## src/rtl/slot_spinner.sv

```systemverilog
// slot_spinner: three-reel slot machine FSM with staggered reel stops and win detection
module slot_spinner #(
  parameter int SPIN_DIV = 4,
  parameter int STOP_GAP = 8,
  parameter int MAX_SYM  = 9
) (
  input  logic       clk,
  input  logic       rst,
  input  logic       spin_btn,
  input  logic       stop_btn,
  output logic [3:0] slot1_num,
  output logic [3:0] slot2_num,
  output logic [3:0] slot3_num,
  output logic       busy,
  output logic       done,
  output logic       jackpot,
  output logic       pair
);
  localparam int PW = SPIN_DIV > 1 ? $clog2(SPIN_DIV) : 1;
  localparam int GW = STOP_GAP > 1 ? $clog2(STOP_GAP) : 1;
  typedef enum logic [2:0] {IDLE, SPIN, STOP1, STOP2, RESULT} state_t;
  state_t state, state_nx;
  logic [PW-1:0] presc;
  logic [GW-1:0] gap;
  logic par, spin_prev, stop_prev, spin_arm, stop_arm;
  logic spin_edge, stop_edge, spinning, tick, gap_end, run1, run2, run3, eq12, eq23, eq13;
  function automatic logic [3:0] up(input logic [3:0] v);
    return v == 4'(MAX_SYM) ? 4'd0 : v + 4'd1;
  endfunction
  function automatic logic [3:0] dn(input logic [3:0] v);
    return v == 4'd0 ? 4'(MAX_SYM) : v - 4'd1;
  endfunction
  // arm bits block an edge from a button that was already high when reset released
  assign spin_edge = spin_btn & ~spin_prev & spin_arm;
  assign stop_edge = stop_btn & ~stop_prev & stop_arm;
  assign spinning  = state inside {SPIN, STOP1, STOP2};
  assign tick      = spinning && presc == PW'(SPIN_DIV - 1);
  assign gap_end   = gap == GW'(STOP_GAP - 1);
  assign run1      = tick && state == SPIN && !stop_edge;
  assign run2      = tick && (state == SPIN || (state == STOP1 && !gap_end));
  assign run3      = tick && (state inside {SPIN, STOP1} || (state == STOP2 && !gap_end));
  assign eq12      = slot1_num == slot2_num;
  assign eq23      = slot2_num == slot3_num;
  assign eq13      = slot1_num == slot3_num;
  always_comb begin
    state_nx = state;
    case (state)
      IDLE:    state_nx = spin_edge ? SPIN : IDLE;
      SPIN:    state_nx = stop_edge ? STOP1 : SPIN;
      STOP1:   state_nx = gap_end ? STOP2 : STOP1;
      STOP2:   state_nx = gap_end ? RESULT : STOP2;
      default: state_nx = IDLE;
    endcase
  end
  always_ff @(posedge clk) begin
    if (rst) begin
      state     <= IDLE;
      presc     <= '0;
      gap       <= '0;
      par       <= 1'b0;
      spin_prev <= 1'b0;
      stop_prev <= 1'b0;
      spin_arm  <= 1'b0;
      stop_arm  <= 1'b0;
      slot1_num <= 4'd0;
      slot2_num <= 4'd0;
      slot3_num <= 4'd0;
      busy      <= 1'b0;
      done      <= 1'b0;
      jackpot   <= 1'b0;
      pair      <= 1'b0;
    end else begin
      state     <= state_nx;
      spin_prev <= spin_btn;
      stop_prev <= stop_btn;
      spin_arm  <= spin_arm | ~spin_btn;
      stop_arm  <= stop_arm | ~stop_btn;
      busy      <= state_nx != IDLE;
      done      <= state_nx == RESULT;
      if (state == IDLE && spin_edge) begin
        presc   <= '0;
        gap     <= '0;
        par     <= 1'b0;
        jackpot <= 1'b0;
        pair    <= 1'b0;
      end else if (spinning) begin
        presc <= tick ? '0 : presc + 1'b1;
        par   <= par ^ tick;
        gap   <= (state == SPIN || gap_end) ? '0 : gap + 1'b1;
      end
      if (run1) slot1_num <= up(slot1_num);
      if (run2) slot2_num <= dn(slot2_num);
      if (run3 && par) slot3_num <= up(slot3_num);
      // reel3 is frozen at this edge, so the current values are final
      if (state == STOP2 && gap_end) begin
        jackpot <= eq12 & eq23;
        pair    <= (eq12 | eq23 | eq13) & ~(eq12 & eq23);
      end
    end
  end
endmodule

```

## config.mk

```make
export PLATFORM = asap7
export DESIGN_NAME = slot_spinner
export DESIGN_NICKNAME = d
export VERILOG_FILES = /design/src/rtl/slot_spinner.sv
export SDC_FILE = /design/constraint.sdc
export NUM_CORES = 1
export LEC_CHECK = 0
export BUFFER_PORTS_ARGS = -buffer_cell BUFx2_ASAP7_75t_R
export CORE_ASPECT_RATIO = 1.25
export CORE_MARGIN = 1
export CORE_UTILIZATION = 40
export CORNER = BC
export DETAILED_ROUTE_END_ITERATION = 8
export PLACE_DENSITY = 0.73
export SLEW_MARGIN = 20
export SYNTH_ARGS = -nofsm -noshare
export SYNTH_HDL_FRONTEND = slang
export SYNTH_SLANG_ARGS = --single-unit
```

## constraint.sdc

```tcl
# times in ps, capacitances in fF
create_clock -name clk -period 155 [get_ports clk]
set_input_delay 15.5 -clock clk [delete_from_list [all_inputs] [get_ports clk]]
set_output_delay 15.5 -clock clk [all_outputs]
set_load 2 [all_outputs]
```

# == Word-level counts from Yosys, hierarchy flattened ==
# Index checks and enable logic that the tools add are counted.
# op_classes
add_sub_neg,5
n_eq_ne,11
mux,13
n_bitwise,16
n_reduce_logical,22
# ops
op,n
== test 4 bit,3
2-to-1 mux 4 bit,3
one-hot mux 3 bit (4 select lines),1
logical AND 1 bit,10
adder 4 x 1 -> 4 bit (second input constant),2
== test 4 bit (second input constant),2
bitwise AND 1 bit,6
== test 3 x 2 -> 1 bit (second input constant),2
== test 3 bit (second input constant),2
2-to-1 mux 3 bit,2
nonzero test 3 bit,2
2-to-1 mux 1 bit,5
inverter 1 bit,5
zero test 4 bit,1
2-to-1 mux 2 bit,2
OR 1 bit,4
nonzero test 2 bit,2
subtractor 4 x 1 -> 4 bit (second input constant),1
adder 3 x 1 -> 3 bit (second input constant),1
== test 3 x 1 -> 1 bit (second input constant),1
zero test 3 bit,1
logical OR 1 bit,3
adder 2 x 1 -> 2 bit (second input constant),1
== test 2 bit (second input constant),1
other kinds (3),4
# word_totals
register_bits,29
in_bits,4
output_inout_bits,16
word_cells,82

# == Logic depth before layout (Yosys ltp) ==
# Gate-level depths: netlist of the first run.
# logic_depth
word_depth,6
depth_mapped,6
depth_no_buf,5

# == Worst setup path after synthesis of the first run ==
# No wires, ideal clock.
# synth_timing
path_type,reg2reg
startpoint,register state[0]
endpoint,register pair
setup_ps,10.1
arrival_time_ps,169.6
t_required_ps,144.9
path_slack_ps,-24.7
path_stages_with_launch,5
period_less_slack_ps,179.7
path_cell_list,DFFHQNx1 OR4x1 OR3x2 OR4x1 OA211x2
# synth_via
elab_chain_cells,3
word_cells_on_any_way,6
cone_classes,eq/ne: 1; mux: 1; reduce/logical: 4
# synth_lines
item,line,rtl
start: declaration,22,"state_t state, state_nx;"
start signal: assignment,73,state <= state_nx;
== test 3 x 2 -> 1 bit or zero test 3 bit (tied branches),"95, 80",
logical AND 1 bit (on tied branches),"95, 80",
2-to-1 mux 1 bit or nonzero test 2 bit (tied branches),n/a,
end signal: assignment,97,pair <= (eq12 | eq23 | eq13) & ~(eq12 & eq23);
end: declaration,17,output logic pair
# Several ways; a longest one is shown, not always the timed one.
# A chain may end at the register's enable or synchronous reset.

# == Worst setup path after layout of the first run ==
# layout_timing
startpoint,register state[0]
endpoint,register slot3_num[1]
# layout_via
elab_chain_cells,5
word_cells_on_any_way,10
cone_classes,eq/ne: 3; reduce/logical: 7
# layout_lines
item,line,rtl
== test 3 x 1 -> 1 bit or == test 3 x 2 -> 1 bit (tied branches),"36, 41",
"nonzero test 3 bit, or another cell as far along",36,"assign spinning = state inside {SPIN, STOP1, STOP2};"
logical AND 1 bit or logical OR 1 bit (tied branches),"37, 41",
logical AND 1 bit *,41,"assign run3 = tick && (state inside {SPIN, STOP1} || (state == STOP2 && !gap_end));"
logical AND 1 bit *,93,if (run3 && par) slot3_num <= up(slot3_num);
end signal: assignment,93,
end: declaration,13,"output logic [3:0] slot3_num,"
# Mark *: on every way between the ends. The rest lies on a longest branch, timed or not.

==> flow_metrics.py, run 1 <==
metrics = {
    "outcome": {
        "status": "finished with violations",
        "violations": "negative setup slack",
    },
    "cells_and_area": {
        "design.final.nets": 244,
        "fin_util": 0.538,
        "layout-drive-gt1-share": 0.544,
        "syn_to_final_growth_pct": 31.1,
        "antenna_cells": 0,
        "final_common_cell": "BUFx3",
        "final_cell_mix": "BUFx3 (34), BUFx2 (25), DFFHQNx1 (23)",
    },
    "setup_path": {
        "rr_startpoint": "state[0]$_SDFF_PP0_",
        "arrival_ps": 209,
        "cp-startpoint": "state[0]$_SDFF_PP0_",
        "reg2reg_depth": 6,
        "end_kind": "flop",
        "reg2reg_slack_ps": -23,
        "rr_endpoint": "slot3_num[1]$_SDFFE_PP0P_",
        "crit_type": "flop to flop",
        "start_kind": "flop",
        "crit_required_ps": 186,
        "cp_max_fo": 4,
    },
    "sta": {
        "worst-slew-pin-transition_ps": 76.0,
        "final-hold-violation-count": 0,
        "holdWs_ps": 0.128,
        "rsz0062_at_grt": "yes",
        "skew_ps": 5.12,
        "fmax_mhz": 5600,
        "period_share": 1.15,
        "maxSlewHeadroom": 0.763,
        "drv_slew": 0,
        "setup_slack_ps": -23.4,
        "fin_crit_ps": 178,
        "setup_viol": 22,
        "fin_setup_tns_ps": -331,
    },
    "min_path": {
        "hp-start": "spin_btn",
        "hold_depth": 3,
        "hold-path-endpoint": "spin_prev$_SDFF_PP0_",
        "hp-class": "input port to flop",
    },
    "cts": {
        "cts_max_path_buffers": 2,
        "cts-root-buf": "BUFx2",
        "clock_latency_ps": 40,
        "cts_tree": "done",
        "clkSlewWorstSetupHoldPaths_ps": 38,
        "cts_sinks": 28,
        "cts_made_buffers": 3,
        "htreeDepth": 1,
    },
    "yosys": {
        "syn_area_sq_um": 23.2,
        "synth_comb_area_leader": "simple AND/OR/NAND/NOR gates",
        "syn_inst": 183,
        "synth-xor-area-share": 0.111,
        "synthSimpleGateAreaFrac": 0.304,
        "synthAdderAreaFrac": 0,
        "synth_compound_area_frac": 0.150,
        "yosys_warnings": 1,
        "synth.avg_cell_area_sq_um": 0.127,
        "syn_nets": 187,
        "synth_ff_type": "DFFHQNx1",
        "async_reset_ff_frac": 0,
        "ys_types": 32,
        "synth-seq-area-share": 0.352,
        "synth_seq_cells": 28,
    },
    "routing": {
        "drtAntennaViolNets": 0,
        "drt-total-wl_um": 404,
        "via_count": 1708,
        "wl_m4_um": 22,
        "m3_length_um": 211,
        "routedWlPerCell_um": 1.34,
        "drcViolationCount": 0,
        "top_layer_used": "M5",
        "drt_iter0_markers": 37,
        "drt-m2-wl_um": 156,
        "viasPerCell": 5.67,
        "dr.pass1.iters": 2,
    },
    "power_and_ir_drop": {
        "switching_power_uw": 114,
        "power.density_nw_per_um2": 14600,
        "power.leakage_nw": 23.4,
        "p_comb_frac": 0.099,
        "seq_power_share": 0.632,
        "swShare": 0.257,
        "peakVddDrop_mv": 4.43,
        "power.internal_uw": 329,
        "finalPower_uw": 443,
        "p_clk_frac": 0.269,
    },
    "floorplanning": {
        "die_area_sq_um": 92.6,
        "die_h_um": 10.5,
        "die_w_um": 8.81,
        "fp-row-count": 31,
        "boundaryPins": 20,
        "coreArea_sq_um": 56.5,
        "initial_core_util": 0.410,
    },
    "global_routing": {
        "grt_max_degree": 17,
        "track_usage": 0.0565,
        "grt_pass1_vias": 1634,
        "gr-total-overflow": 0,
        "grt_pass1_wl_um": 683,
    },
    "job": {
        "max_cap_violations": 0,
    },
    "place": {
        "gp_congestion": 0.493,
        "hpwl_um": 321,
        "port_buffers": 19,
    },
}
==> kinds of logic (layout without fill, tap and decap cells) <==
family | after synthesis | after routing
AO/OA/AOI/OAI | 31 | 31
XOR/XNOR | 16 | 16
buffers and inverters | 35 | 91
flip-flops | 28 | 28
AND/OR/NAND/NOR | 73 | 73
==> worst max path at each step <==
stage	end	slack (ps)	cells past startpoint
2_1_floorplan	pair$_SDFFE_PP0P_	-23	4
3_3_place_gp	slot3_num[2]$_SDFFE_PP0P_	-22	5
3_5_place_dp	slot3_num[2]$_SDFFE_PP0P_	-24	5
4_1_cts	slot3_num[3]$_SDFFE_PP0P_	-23	5
5_1_grt	slot3_num[3]$_SDFFE_PP0P_	-29	5
6_report	slot3_num[1]$_SDFFE_PP0P_	-23	6
==> metrics by stage <==
step                      setup WS, ps  std cells  cell area (sq um)
after detailed placement         -24.2        287               28.7
after floorplan                  -22.5        183               23.4
after CTS                        -22.9        298               29.9
after global placement           -22.1        287               28.7
final                            -23.4        301               30.4
after global routing             -28.7        301               30.4
==> power groups by stage <==
stage	Sequential (mW)	Combinational, mW	Clock (mW)
5_1_grt	0.281	0.0456	0.125
6_report	0.280	0.0437	0.119
2_1_floorplan	0.291	0.0272	0
4_1_cts	0.280	0.0437	0.119
3_3_place_gp	0.290	0.0397	0
3_5_place_dp	0.290	0.0401	0
==> per-layer routing <==
layer,track usage,vias up
M2,0.115,903
M1,-,722
M3,0.126,69
M7,0,-
M6,0,0
M5,0.0207,0
M4,0.0103,14
==> cells in the mapped netlist (2+ instances only) <==
cell type  instances  area (sq um)
OR2x2              2         0.175
NOR2x1            10         0.875
INVx1             24          1.05
INVx2              2         0.117
OR3x1              6         0.525
AND5x1             2         0.233
BUFx2              7         0.510
OR5x1              2         0.233
OA211x2            6         0.700
OR4x1              6         0.612
NAND2x1            8         0.700
OR3x2              2         0.204
OA21x2             9         0.919
AND2x4             2         0.292
AND2x2            14          1.22
DFFHQNx1          28          8.16
AOI21x1            4         0.467
AO21x1             7         0.612
AND3x1             9         0.787
AND4x1             7         0.714
XNOR2x2           15          2.41
==> flip-flops by register name, indices dropped and copies added, names as in the netlist, 2 cells and up <==
signal	flops
slot2_num	4
state	2
slot3_num	4
presc	2
gap	3
slot1_num	4
==> what timing repair did <==
item	in CTS	in global routing
endpoints found under the hold margin	4	0
pin swaps	9	4
setup buffers	2	4
hold buffers	5	0
setup endpoints to repair	22	29
resized for setup	6	8
==> layout make-up <==
| cell class | instances | area [sq um] |
|---|---|---|
| Clock buffer | 3 | 0.219 |
| Clock inverter | 1 | 0.0729 |
| Fill cell | 308 | 26.1 |
| Inverter | 26 | 1.20 |
| Multi-Input combinational cell | 120 | 13.5 |
| Sequential cell | 28 | 8.24 |
| Tap cell | 62 | 1.81 |
| Timing Repair Buffer | 61 | 5.31 |
==> critical path: stages, from the launching register on <==
cell and delay (ps):
DFFHQNx2 53, BUFx3 17, NAND2x1 8, AND4x2 30
AND4x1 26, AND4x1 22, AO21x1 12
Power figures use the tool's default switching activity.
==> run 2, diff against run 1 <==
- CORE_UTILIZATION: 40 -> 35
- PLACE_DENSITY: 0.73 -> 0.67
- TNS_END_PERCENT: not set -> 5
==> run 2 against run 1 <==
  * The flow still finishes with violations (negative setup slack)
  * Core utilization decreased by 7.1 points
  * Global-route usage decreased by 0.58 points
  * Power increased by 0.16%
  * Largest power group unchanged
  * Die area increased by 11%
  * First-iteration DRC count decreased by 65%
==> flow_metrics.py, run 2 (synthesis results as in run 1) <==
metrics = {
    "outcome": {
        "status": "finished with violations",
        "violations": "negative setup slack",
    },
    "setup_path": {
        "cp_slowest_cell": "DFFHQNx2",
        "start_kind": "flop",
        "end_kind": "flop",
        "crit_required_ps": 193,
        "crit_type": "flop to flop",
        "arrival_ps": 218,
        "slowest_delay_ps": 56,
        "cp_max_fo": 6,
        "cpMostUsedCell": "OR4x1",
        "crit_chain": "OR4x1, OR3x2, OR4x1, OA211x2",
    },
    "sta": {
        "worst-slew-pin-transition_ps": 78.2,
        "final-hold-violation-count": 0,
        "fmax_mhz": 5550,
        "period_share": 1.16,
        "maxSlewHeadroom": 0.756,
        "drv_slew": 0,
        "skew_ps": 4.65,
        "rsz0062_at_grt": "yes",
        "setup_slack_ps": -25.3,
        "setup_viol": 22,
        "holdWs_ps": 0.776,
        "fin_crit_ps": 180,
    },
    "routing": {
        "drtAntennaViolNets": 0,
        "drt-total-wl_um": 425,
        "wl_m4_um": 23,
        "via_count": 1692,
        "drt_iter0_markers": 13,
        "drt-m2-wl_um": 164,
        "viasPerCell": 5.58,
        "dr.pass1.iters": 3,
        "top_layer_used": "M5",
        "routedWlPerCell_um": 1.40,
        "m3_length_um": 221,
        "drcViolationCount": 0,
    },
    "min_path": {
        "hp-class": "input port to flop",
    },
    "cts": {
        "cts_made_buffers": 3,
        "cts-root-buf": "BUFx2",
        "cts_max_path_buffers": 2,
        "cts_tree": "done",
        "clkSlewWorstSetupHoldPaths_ps": 36,
        "htreeDepth": 1,
        "clock_latency_ps": 40,
        "cts_sinks": 28,
    },
    "cells_and_area": {
        "final_common_cell": "BUFx3",
        "syn_to_final_growth_pct": 29.8,
        "final_cells": 303,
        "reg_top3": "slot1_num x4, slot2_num x4, slot3_num x4",
        "final_cell_mix": "BUFx3 (34), DFFHQNx1 (27), BUFx2 (25)",
        "design.final.nets": 242,
        "fin_util": 0.467,
        "layout-drive-gt1-share": 0.527,
        "fillers": 361,
        "antenna_cells": 0,
    },
    "global_routing": {
        "gr-total-overflow": 0,
        "grt_max_degree": 16,
        "grt_pass1_wl_um": 672,
        "track_usage": 0.0507,
        "grt_pass1_vias": 1601,
    },
    "floorplanning": {
        "die_area_sq_um": 103,
        "die_w_um": 9.28,
        "boundaryPins": 20,
        "fp-row-count": 33,
        "coreArea_sq_um": 64.5,
        "die_h_um": 11.1,
        "initial_core_util": 0.360,
    },
    "place": {
        "dpl.cell_count": 291,
        "hpwl_um": 327,
        "gp_congestion": 0.514,
        "port_buffers": 19,
    },
    "power_and_ir_drop": {
        "peakVddDrop_mv": 3.78,
        "power.leakage_nw": 22.5,
        "power.density_nw_per_um2": 14800,
        "finalPower_uw": 444,
    },
    "job": {
        "max_cap_violations": 0,
    },
}
-- run 2: changes by cell type in the layout (fill, tap and decap cells not counted) --
cell	delta
AND5x1	+1
AND5x2	-1
BUFx6f	-1
DFFHQNx1	+4
DFFHQNx2	-4
INVx1	-2
INVx2	+1
-- run 2: worst max-delay path, delay by kind of cell, from the launching register on --
kind / cells / cell delay (ps)
and+or+nand+nor: 3 / 95
DFF: 1 / 56
AOI/OAI and AO/OA: 1 / 27
-- run 2: final timing paths --
| path | cells past startpoint | startpoint | to | slack [ps] |
|---|---|---|---|---|
| max | 4 | state[0]$_SDFF_PP0_ | pair$_SDFFE_PP0P_ | -25 |
| min | 3 | spin_btn | spin_prev$_SDFF_PP0_ | 0.8 |
| max reg2reg | 4 | state[0]$_SDFF_PP0_ | pair$_SDFFE_PP0P_ | -25 |
| min reg2reg | 1 | spin_arm$_SDFF_PP0_ | spin_arm$_SDFF_PP0_ | 38 |
-- run 2: cell type report --
type	instances	area [sq um]	area share
clock buffer	4	0.292	0.00969
timing repair buffer	59	5.09	0.169
multi-input combinational	120	13.4	0.444
sequential	28	8.18	0.272
inverter	26	1.24	0.0412
tap	66	1.92	0.0640
-- run 2: stage by stage --
| step | cell area, sq um | setup TNS (ps) | setup slack, ps |
|---|---|---|---|
| after floorplan | 23.2 | -194 | -22.6 |
| after CTS | 29.8 | -275 | -24.7 |
| after global placement | 28.6 | -339 | -26.0 |
| final | 30.1 | -314 | -25.3 |
| after detailed placement | 28.6 | -334 | -28.2 |
| after global routing | 30.1 | -415 | -27.7 |
-- run 2: repair_timing --
action / in CTS / in global routing
hold buffers: 5 / 0
hold endpoints to repair: 4 / 0
endpoints found under the setup margin: 25 / 29
gates resized for setup: 12 / 6
setup buffers: 1 / 2
pin swaps: 11 / 9
-- run 2: metal layers --
metal  global-route usage  up-vias
M1                      -      717
M2                  0.103      891
M3                  0.112       71
M4                0.00672       13
M5                 0.0235        0
M6                      0        0
M7                      0        -
-- run 2: report_power, final --
part | switching, mW | internal (mW) | total, mW
registers | 0.00334 | 0.276 | 0.280
clock network | 0.0835 | 0.0349 | 0.118
logic | 0.0225 | 0.0232 | 0.0458
==> run 3, diff against run 2 <==
- CORE_ASPECT_RATIO: 1.25 -> not set
- CTS_BUF_LIST: not set -> BUFx2_ASAP7_75t_R
- PLACE_DENSITY: 0.67 -> not set
- PLACE_DENSITY_LB_ADDON: not set -> 0.25
==> run 3 against run 2 <==
  * Clock-buffer cell count decreased by 1
  * Sequential power about the same
  * Die area decreased by 0.20%
  * Final cell count decreased by 4.3%
  * Power increased by 0.23%
  * The run still ends with negative setup slack unresolved
  * Largest power group unchanged
  * Highest routed layer unchanged
  * Non-clock buffer count decreased by 5
  * Wire length increased by 0.47%
  * Largest cell class unchanged
  * Sequential share of layout area increased by 0.61 points
==> flow_metrics.py, run 3 (synthesis results as in run 1) <==
metrics = {
    "outcome": {
        "status": "finished with violations",
        "violations": "negative setup slack",
    },
    "sta": {
        "setup_slack_ps": -26.8,
        "holdWs_ps": 3.52,
        "setup_viol": 20,
        "period_share": 1.17,
        "final-hold-violation-count": 0,
        "maxSlewHeadroom": 0.751,
        "fin_crit_ps": 182,
        "fmax_mhz": 5500,
        "rsz0062_at_grt": "yes",
        "drv_slew": 0,
        "skew_ps": 3.78,
        "worst-slew-pin-transition_ps": 79.8,
    },
    "place": {
        "placed_area_sq_um": 27.9,
        "gp_congestion": 0.517,
        "pre_cts_slack_ps": -29.3,
        "hpwl_um": 330,
        "port_buffers": 19,
    },
    "global_routing": {
        "grt_pass1_vias": 1552,
        "grt_max_degree": 17,
        "track_usage": 0.0529,
        "gr-total-overflow": 0,
        "grt_pass1_wl_um": 686,
    },
    "cells_and_area": {
        "antenna_cells": 0,
        "fillers": 348,
        "final_common_cell": "BUFx3",
        "fin_util": 0.466,
        "layout-drive-gt1-share": 0.534,
        "design.final.nets": 237,
        "reg_top3": "slot1_num x4, slot2_num x4, slot3_num x4",
        "final_cell_area_sq_um": 29.5,
        "syn_to_final_growth_pct": 27.4,
        "final_cell_mix": "BUFx3 (35), DFFHQNx1 (25), BUFx2 (18)",
    },
    "cts": {
        "clock_latency_ps": 40,
        "cts_tree": "done",
        "htreeDepth": 1,
        "cts-root-buf": "BUFx2",
        "cts_sinks": 28,
        "cts_made_buffers": 3,
        "cts_max_path_buffers": 2,
        "clkSlewWorstSetupHoldPaths_ps": 38,
    },
    "setup_path": {
        "arrival_ps": 221,
        "timing.critical_path.buf_inv": 0,
        "cpMostUsedCell": "OR4x1",
        "start_kind": "flop",
        "worst-path-stages": 4,
        "crit_required_ps": 195,
        "crit_family": "simple AND/OR/NAND/NOR gates",
        "crit_type": "flop to flop",
        "cp_max_fo": 7,
        "reg2reg_depth": 4,
        "end_kind": "flop",
        "crit_chain": "OR4x1, OR3x2, OR4x1, OA211x2",
        "slowest_delay_ps": 59,
        "cp_slowest_cell": "DFFHQNx2",
    },
    "power_and_ir_drop": {
        "power.density_nw_per_um2": 15100,
        "peakVddDrop_mv": 5.30,
        "finalPower_uw": 445,
        "power.leakage_nw": 22.4,
    },
    "floorplanning": {
        "coreArea_sq_um": 63.4,
        "boundaryPins": 20,
        "fp-row-count": 29,
        "die_area_sq_um": 103,
        "die_h_um": 10.1,
        "die_w_um": 10.1,
        "initial_core_util": 0.366,
    },
    "min_path": {
        "hp-class": "input port to flop",
        "hold_depth": 3,
    },
    "routing": {
        "wl_m4_um": 32,
        "m3_length_um": 201,
        "drcViolationCount": 0,
        "via_count": 1672,
        "drt-m2-wl_um": 184,
        "drtAntennaViolNets": 0,
        "top_layer_used": "M5",
        "viasPerCell": 5.77,
        "drt_iter0_markers": 26,
        "routedWlPerCell_um": 1.47,
        "drt-total-wl_um": 427,
        "dr.pass1.iters": 2,
    },
    "job": {
        "max_cap_violations": 0,
    },
}
==> run 3: changes by cell type in the layout (fill, tap and decap cells not counted), sizes merged <==
cell,delta
BUF,-6
INV,+1
==> run 3: repair_timing <==
action | in CTS | in global routing
setup endpoints to repair | 22 | 32
resized for setup | 7 | 21
pin swaps | 9 | 3
setup buffers | 2 | 1
hold endpoints to repair | 4 | 0
hold buffers | 5 | 0
==> run 3: where the power goes <==
| group | switching (mW) | internal [mW] |
|---|---|---|
| registers | 0.00368 | 0.277 |
| logic | 0.0216 | 0.0213 |
| clock network | 0.0909 | 0.0309 |
| total | 0.116 | 0.329 |
==> run 3: final timing paths <==
| check | start | to | slack, ps |
|---|---|---|---|
| max | state[0]$_SDFF_PP0_ | pair$_SDFFE_PP0P_ | -27 |
| min reg2reg | spin_arm$_SDFF_PP0_ | spin_arm$_SDFF_PP0_ | 39 |
| max reg2reg | state[0]$_SDFF_PP0_ | pair$_SDFFE_PP0P_ | -27 |
| min | rst | slot3_num[3]$_SDFFE_PP0P_ | 4 |
==> run 3: layer usage <==
| layer | global-route usage | vias to the layer above |
|---|---|---|
| M2 | 0.123 | 881 |
| M5 | 0.0135 | 0 |
| M7 | 0 | - |
| M6 | 0 | 0 |
| M3 | 0.0988 | 70 |
| M1 | - | 707 |
| M4 | 0.0227 | 14 |
==> run 3: layout make-up <==
cell class / instances / area (sq um) / share of cell area
timing repair buffer: 54 / 4.74 / 0.160
clock inverter: 1 / 0.0729 / 0.00247
clock buffer: 3 / 0.219 / 0.00740
multi-input combinational: 120 / 13.3 / 0.451
inverter: 26 / 1.30 / 0.0439
sequential: 28 / 8.21 / 0.278
tap: 58 / 1.69 / 0.0573
==> run 3: worst reg2reg max path, stage delays in order (launching register included) <==
cell,delay (ps)
DFFHQNx2,59
OR4x1,38
OR3x2,34
OR4x1,25
OA211x2,26
==> run 3: through the flow <==
stage / std cells / TNS [ps]
floorplan: 183 / -194
global placement: 278 / -320
detailed placement: 278 / -304
CTS: 289 / -316
global route: 290 / -345
finish: 290 / -286
